### config.mk
export PLATFORM = ihp-sg13g2
export DESIGN_NAME = cic_i
export DESIGN_NICKNAME = d
export VERILOG_FILES = /design/src/rtl/cic_i_pkg.sv /design/src/rtl/comb.sv /design/src/rtl/integrator.sv /design/src/rtl/upsampler_variable.sv /design/src/rtl/cic_i.sv
export SDC_FILE = /design/constraint.sdc
export NUM_CORES = 2
export LEC_CHECK = 0
export BUFFER_PORTS_ARGS = -buffer_cell sg13g2_buf_4
export CAP_MARGIN = 20
export CORE_MARGIN = 35
export CORE_UTILIZATION = 45
export DETAILED_ROUTE_END_ITERATION = 12
export PLACE_DENSITY = 0.73
export SLEW_MARGIN = 15
export SYNTH_ARGS = -nofsm -noshare
export SYNTH_HDL_FRONTEND = slang
export SYNTH_SLANG_ARGS = --single-unit
### constraint.sdc
create_clock -name clk -period 4.1 [get_ports clk]
set_input_delay 0.615 -clock clk [delete_from_list [all_inputs] [get_ports clk]]
set_output_delay 0.615 -clock clk [all_outputs]
set_load 0.05 [all_outputs]
### src/rtl/cic_i_pkg.sv
// Shared helpers for the CIC interpolator: internal width and rate clamping.
package cic_i_pkg;

   function automatic int clog2_l(input longint unsigned v);
      int             r;
      longint unsigned p;
      r = 0;
      p = 1;
      while (p < v) begin
         p = p << 1;
         r++;
      end
      return r;
   endfunction

   // W = INP_DW + clog2((R*M)^N / R), shared by every comb and integrator stage.
   function automatic int cic_w(input int inp_dw, input int r, input int n, input int m);
      longint unsigned g;
      g = 1;
      for (int i = 0; i < n; i++) g = g * 64'(r * m);
      return inp_dw + clog2_l(g / 64'(r));
   endfunction

   // 0 and 1 both mean pass-through; anything above the maximum saturates.
   function automatic int unsigned rate_clamp(input int unsigned v, input int unsigned rmax);
      if (v < 2) return 1;
      if (v > rmax) return rmax;
      return v;
   endfunction

endpackage

### src/rtl/comb.sv
// Comb stage y = x - x[-M]; the delay line and output advance only on the strobe.
module comb #(
   parameter int W = 20,
   parameter int M = 1
) (
   input  logic         clk,
   input  logic         reset_n,
   input  logic         en,
   input  logic [W-1:0] x,
   output logic [W-1:0] y
);

   logic [M-1:0][W-1:0] dly;

   always_ff @(posedge clk or negedge reset_n) begin
      if (!reset_n) begin
         dly <= '0;
         y   <= '0;
      end else if (en) begin
         y <= x - dly[M-1];
         for (int i = M - 1; i > 0; i--) dly[i] <= dly[i-1];
         dly[0] <= x;
      end
   end

endmodule

### src/rtl/integrator.sv
// Integrator stage y <= y + x; holds its value whenever the input strobe is low.
module integrator #(
   parameter int W = 20
) (
   input  logic         clk,
   input  logic         reset_n,
   input  logic         en,
   input  logic [W-1:0] x,
   output logic [W-1:0] y
);

   always_ff @(posedge clk or negedge reset_n) begin
      if (!reset_n) y <= '0;
      else if (en)  y <= y + x;
   end

endmodule

### src/rtl/upsampler_variable.sv
// Zero-stuffer: on a strobe emits the sample, then rate-1 zeros, all with valid high.
module upsampler_variable #(
   parameter int W       = 20,
   parameter int RATE_DW = 16
) (
   input  logic               clk,
   input  logic               reset_n,
   input  logic               in_vld,
   input  logic [W-1:0]       in_data,
   input  logic [RATE_DW-1:0] in_rate,
   output logic               out_vld,
   output logic [W-1:0]       out_data
);

   logic [RATE_DW-1:0] cnt;

   always_ff @(posedge clk or negedge reset_n) begin
      if (!reset_n) begin
         cnt      <= '0;
         out_vld  <= 1'b0;
         out_data <= '0;
      end else if (in_vld) begin
         cnt      <= in_rate - RATE_DW'(1);
         out_vld  <= 1'b1;
         out_data <= in_data;
      end else if (cnt != '0) begin
         cnt      <= cnt - RATE_DW'(1);
         out_vld  <= 1'b1;
         out_data <= '0;
      end else begin
         out_vld  <= 1'b0;
         out_data <= '0;
      end
   end

endmodule

### src/rtl/cic_i.sv
// Variable-rate CIC interpolator: combs at input rate, zero-stuff by R, integrators at output rate.
module cic_i
   import cic_i_pkg::*;
#(
   parameter int INP_DW        = 18,
   parameter int OUT_DW        = 18,
   parameter int CIC_R         = 10,
   parameter int CIC_N         = 7,
   parameter int CIC_M         = 1,
   parameter int VARIABLE_RATE = 1,
   parameter int RATE_DW       = 16
) (
   input  logic               clk,
   input  logic               reset_n,
   input  logic [INP_DW-1:0]  s_axis_in_tdata,
   input  logic               s_axis_in_tvalid,
   output logic               s_axis_in_tready,
   input  logic [RATE_DW-1:0] s_axis_rate_tdata,
   input  logic               s_axis_rate_tvalid,
   output logic [OUT_DW-1:0]  m_axis_out_tdata,
   output logic               m_axis_out_tvalid
);

   localparam int W = cic_w(INP_DW, CIC_R, CIC_N, CIC_M);

   logic [RATE_DW-1:0]          rate_q, in_cnt, in_cnt_nxt;
   logic                        in_rdy_q, hs;
   logic [W-1:0]                in_d;
   logic [CIC_N:0]              vld_pipe;
   logic [CIC_N:0][RATE_DW-1:0] rs_pipe;
   logic [CIC_N:0][W-1:0]       comb_d;
   logic                        up_vld;
   logic [CIC_N-1:0]            ivld_q;
   logic [CIC_N:0]              ivld;
   logic [CIC_N:0][W-1:0]       int_d;
   logic                        unused_lsb;

   if (VARIABLE_RATE != 0) begin : g_var_rate
      always_ff @(posedge clk or negedge reset_n) begin
         if (!reset_n)
            rate_q <= RATE_DW'(CIC_R);
         else if (s_axis_rate_tvalid)
            rate_q <= RATE_DW'(rate_clamp(32'(s_axis_rate_tdata), 32'(CIC_R)));
      end
   end else begin : g_fix_rate
      logic unused_rate;
      assign unused_rate = ^{s_axis_rate_tdata, s_axis_rate_tvalid};
      assign rate_q      = RATE_DW'(CIC_R);
   end

   // One sample per rate_q cycles; the rate in force at the handshake rides with it.
   assign hs               = s_axis_in_tvalid & in_rdy_q;
   assign s_axis_in_tready = in_rdy_q;
   assign in_cnt_nxt       = hs ? rate_q - RATE_DW'(1) :
                             (in_cnt != '0) ? in_cnt - RATE_DW'(1) : in_cnt;

   always_ff @(posedge clk or negedge reset_n) begin
      if (!reset_n) begin
         in_cnt   <= '0;
         in_rdy_q <= 1'b0;
         in_d     <= '0;
         vld_pipe <= '0;
         rs_pipe  <= '0;
         ivld_q   <= '0;
      end else begin
         in_cnt   <= in_cnt_nxt;
         in_rdy_q <= (in_cnt_nxt == '0);
         if (hs) in_d <= W'($signed(s_axis_in_tdata));
         vld_pipe <= {vld_pipe[CIC_N-1:0], hs};
         rs_pipe  <= {rs_pipe[CIC_N-1:0], rate_q};
         ivld_q   <= ivld[CIC_N-1:0];
      end
   end

   assign comb_d[0] = in_d;

   for (genvar k = 0; k < CIC_N; k++) begin : g_comb
      comb #(.W(W), .M(CIC_M)) u_comb (
         .clk     (clk),
         .reset_n (reset_n),
         .en      (vld_pipe[k]),
         .x       (comb_d[k]),
         .y       (comb_d[k+1])
      );
   end

   upsampler_variable #(.W(W), .RATE_DW(RATE_DW)) u_up (
      .clk      (clk),
      .reset_n  (reset_n),
      .in_vld   (vld_pipe[CIC_N]),
      .in_data  (comb_d[CIC_N]),
      .in_rate  (rs_pipe[CIC_N]),
      .out_vld  (up_vld),
      .out_data (int_d[0])
   );

   assign ivld = {ivld_q, up_vld};

   for (genvar k = 0; k < CIC_N; k++) begin : g_int
      integrator #(.W(W)) u_int (
         .clk     (clk),
         .reset_n (reset_n),
         .en      (ivld[k]),
         .x       (int_d[k]),
         .y       (int_d[k+1])
      );
   end

   assign m_axis_out_tdata  = int_d[CIC_N][W-1 -: OUT_DW];
   assign m_axis_out_tvalid = ivld[CIC_N];
   assign unused_lsb        = ^int_d[CIC_N];

endmodule

# Word level (Yosys, flattened, before mapping)
# Cells that the tools add are included.
# classes
addsub,18
magnitude_cmp,2
reduce_logical,4
bitwise_logic,1
n_mux,16
# ops
cell,count
$add 38x38->38,7
$sub 38x38->38,6
$mux 16,6
$sub 16x1->16 const B,4
$mux 38,1
$reduce_bool 16->1,2
$sub 18x18->19,1
$gt 16x4->1 const B,1
$logic_not 16->1,1
$lt 16x2->1 const B,1
$mux 1,8
$mux 4,1
$reduce_bool 2->1,1
$and 1x1->1,1
# totals
register_bits,1027
in_bits,38
word_cells,79
out_inout_bits,20

# Depth between registers and ports, before layout
# depth
depth_word,7
ltp_mapped,24
ltp_nobuf,17

# Cells and area by module
# A second synthesis with hierarchy kept.
# hier_totals
cells_unflattened,7712
area_unflattened_um2,116609.8
# by_module_without_submodules
module,cells_each,area_per_inst_um2,seq_area_each_um2,n_inst
comb,566,8808.8,3723.1,7
integrator,477,6439.2,1861.6,7
cic_i,211,5624.6,4213.0,1
upsampler_variable,200,4249.3,2694.4,1

# Worst setup path before layout
# Ideal clock, no wire load.
# synth_timing
path_type,reg-to-reg
start,register g_comb[5].u_comb.dly[0] in the netlist's numbering
end,register g_comb[5].u_comb.y[37]
path_slack_ns,1.508
arrival_ns,2.470
t_required_ns,3.978
path_buffers,4
synth_period_minus_slack_ns,2.592
setup_ns,0.122
stages_incl_launch_ff,22
cell_sequence,dfrbpq_1 -> nor2b_2 -> a21oi_1 -> or2_1 -> buf_2 -> a221oi_1 -> a221oi_1 -> buf_2 -> a21o_1 -> a221oi_1 -> buf_2 -> nand4_1 -> and4_1 -> nor3_1 -> o21ai_1 -> a221oi_1 -> buf_2 -> o21ai_1 -> nand3_1 -> a21oi_1 -> o21ai_1 -> mux2_1
# synth_between
elab_chain_cells,1
# synth_rtl
element,line,text
from (decl),comb.sv:13,logic [M-1:0][W-1:0] dly;
$sub 38x38->38,comb.sv:20,y <= x - dly[M-1];
to (signal assigned),comb.sv:20,
to (decl),comb.sv:10,output logic [W-1:0] y
# No other way between the ends.
# A chain may end at the register's enable or synchronous reset.

# Worst setup path in the final report
# layout_timing
start,register g_comb[2].u_comb.y[6]
end,register g_comb[3].u_comb.y[37]
# layout_between
elab_chain_cells,1
# layout_rtl
element,line
from (decl),comb.sv:10
from (signal assigned),comb.sv:20
$sub 38x38->38,comb.sv:20
to (signal assigned),comb.sv:20
to (decl),comb.sv:10
# No other way between the ends.

==> run metrics <==
CP cell instances=xor2_1, nor3_1, and3_1, o21ai_1, a21oi_2, o21ai_1, and2_1, a221oi_1, a221oi_1, or4_1, a21oi_2, o21ai_1, a21oi_2, a21oi_1, a221oi_1, or4_1, nand4_1; initial core utilization=45.5%; Final Cycle Share=78.0%; Multi-input gate area=48,100 µm²; number of global-route vias before repair=38,114; routed len/inst=21.1 µm; die height=536 µm; CTS tree=built; CP Class=reg2reg; Clk pwr share=16.9%; DP HPWL=101 mm; Worst-Skew Late Latency=360 ps; Net Count, Synth=6,551; RSZ-0062 raised after global routing=no; setup TNS=0 ps; hold-fix buffers at CTS=0; Comb power frac=39.0%; row count=122; NetSw=12.8 mW; commonest non-fill, non-tap cells in the layout=dfrbpq_1, xnor2_1, nand2_1; Netlist cell types=40; total number of vias=38,670; count of pins over their slew limit=0; DIE WIDTH=536 µm; Yosys Warn Count=1; First-pass DRT Iterations=5; Worst Hold Class=reg2reg; failing checks=max-fanout violations; setup violators final=0; H-tree levels=4; PortBufs=57; share of cells above drive strength 1=3.72%; Crit-path slowest cell=a221oi_1; fin crit period=3200 ps; skew final=10.7 ps; max-fanout violation count=1; clock sinks=845; Worst setup EP type=flip-flop; Hold Vio Cnt, Final=0; io pins=58; Post-layout nets=6,303; post-route ant nets=0; Critical Path Fanout Max=5; Total GRT Usage=5.85%; clock tree buffer depth=3; Pleak=7760 nW; first-pass GRT wire length=224 mm; Hold Path Origin=rs_pipe[98]; Least-Margin Pin Slew=474 ps; required time of the worst setup path=4320 ps; area of the core=215,000 µm²; Syn-to-layout area delta=2.92%; pre-CTS WS=904 ps; Main synth FF type=dfrbpq_1; CTS root buffer=buf_16; Gate Count Post-Synth=6,513; worst vdd ir=26.2 mV; Final Wtd Congestion=0.473; Fillers=12,276; status=finished, violations left; fin util=46.8%; slowest stage delay, CP=420 ps; tap cell count=0; total die area=287,000 µm²; cell-internal power=28.2 mW; reg2reg start=g_comb[2].u_comb.y[6]; post-synth top area share=42.3%; pin count of the biggest net entering global routing=17; Routed WL=133 mm; Net Sw Frac=31.1%; register area=41,400 µm²; # diodes=0; FF+latch count, synth=845; initial antenna violation count=0; power density over cell area=407 nW/µm²; min setup slack post-route=902 ps; quantity of gates resized following cts=0; Syn Std Cell Area=97,800 µm²; total CTS buffers=123; Yosys top cell by area=dfrbpq_1; Syn Area/Cell=15.0 µm²; # Post-CTS Setup Buffers=0; Seq pwr share=44.0%; most common cell after layout, fill and taps aside=dfrbpq_1; grt ovf=0; max-capacitance violation count=0; synth top area cells=dfrbpq_1, xnor2_1, buf_1; iteration-0 DRC count of the detailed router=1,643; Worst Setup Start Kind=flip-flop; worst rel slew slack=81.1%; Critical Path Source=g_comb[2].u_comb.y[6]; # DRC=0; sequential cell area fraction in the yosys report=42.3%; CTS clk-pin slew, worst paths=30 ps; vias per std cell=6.17; fmax=313 MHz; worst path arrival time=3420 ps
## flip-flops by register name (all words and copies together), names as in the netlist
name,count
g_comb.u_comb.dly,209
g_comb.u_comb.y,229
g_int.u_int.y,266
in_cnt,16
in_d,18
ivld_q,7
rate_q,4
rs_pipe,32
s_axis_in_tready,1
u_up.cnt,16
u_up.out_data,38
u_up.out_vld,1
vld_pipe,8
## worst paths after layout
kind                                          end  slack [ps]  cells past startpoint
max                        g_comb[3].u_comb.y[37]         900                     17
min                                  rs_pipe[114]         190                      0
max reg2reg                g_comb[3].u_comb.y[37]         900                     17
min reg2reg                          rs_pipe[114]         190                      0
max in group asynchronous    g_int[4].u_int.y[17]        2350                      6
min in group asynchronous               in_cnt[5]         710                      2
## layer usage
metal / wire, µm / part of all wire (%) / GRT usage (%)
Metal4: 3480 / 2.6 / 0.0923
Metal2: 77000 / 58 / 15.4
Metal5: 0 / 0 / 0
Metal3: 52100 / 39 / 8.57
## power by group through the flow
stage          registers [mW]  logic [mW]  clock network (mW)
5_1_grt                  18.4        17.9                7.34
2_1_floorplan            16.3        16.1                   0
3_3_place_gp             18.0        15.4                   0
3_5_place_dp             18.2        15.9                   0
4_1_cts                  18.1        16.0                7.05
6_report                 18.0        16.0                6.94
## logic make-up after synthesis
| kind of cell | count (synthesis) | synth area share [%] |
|---|---|---|
| and+or+nand+nor | 2264 | 19.8 |
| AOI/OAI and AO/OA | 1174 | 12.0 |
| buffers and inverters | 1116 | 8.47 |
| xor gates and xnor gates | 876 | 13.0 |
| DFF | 845 | 42.3 |
| muxes | 238 | 4.42 |
## cells in the mapped netlist (all sizes together), types with 30 or more instances
library cell and count:
dfrbpq 845, buf 821, xnor2 686, nand2 635
nor2 510, o21ai 487, a21oi 442, inv 295
mux2 238, nand2b 220, xor2 190, nor2b 173
and2 137, nand3 126, nor3 124, or2 103
a221oi 101, a21o 83, a22oi 61, nor4 60
nand3b 55, nand4 49, and3 30
## area by class of cell
class | count | share of cell area (%)
clock inverters | 2 | 0.0126
clock buffers | 129 | 5.81
multi-input cells | 4552 | 47.8
inverters | 295 | 1.60
repair buffers | 448 | 3.64
flip-flops and latches | 845 | 41.1
## stage by stage
stage | power, mW | area [µm²] | hold WS [ps] | instances
5_1_grt | 43.7 | 101000 | 189 | 6271
2_1_floorplan | 32.4 | 97800 | 184 | 6513
6_report | 41.0 | 101000 | 191 | 6271
4_1_cts | 41.1 | 101000 | 189 | 6271
3_5_place_dp | 34.0 | 94800 | 184 | 6140
3_3_place_gp | 33.4 | 94800 | 185 | 6140
## worst max-delay path: cells and delay by family, from the launching register on
kind | cells | cell delay, ps
AO/OA/AOI/OAI | 10 | 1680
flip-flops | 1 | 210
XOR/XNOR | 1 | 130
AND/OR/NAND/NOR | 6 | 1030
(Power assumes the default switching activity.)
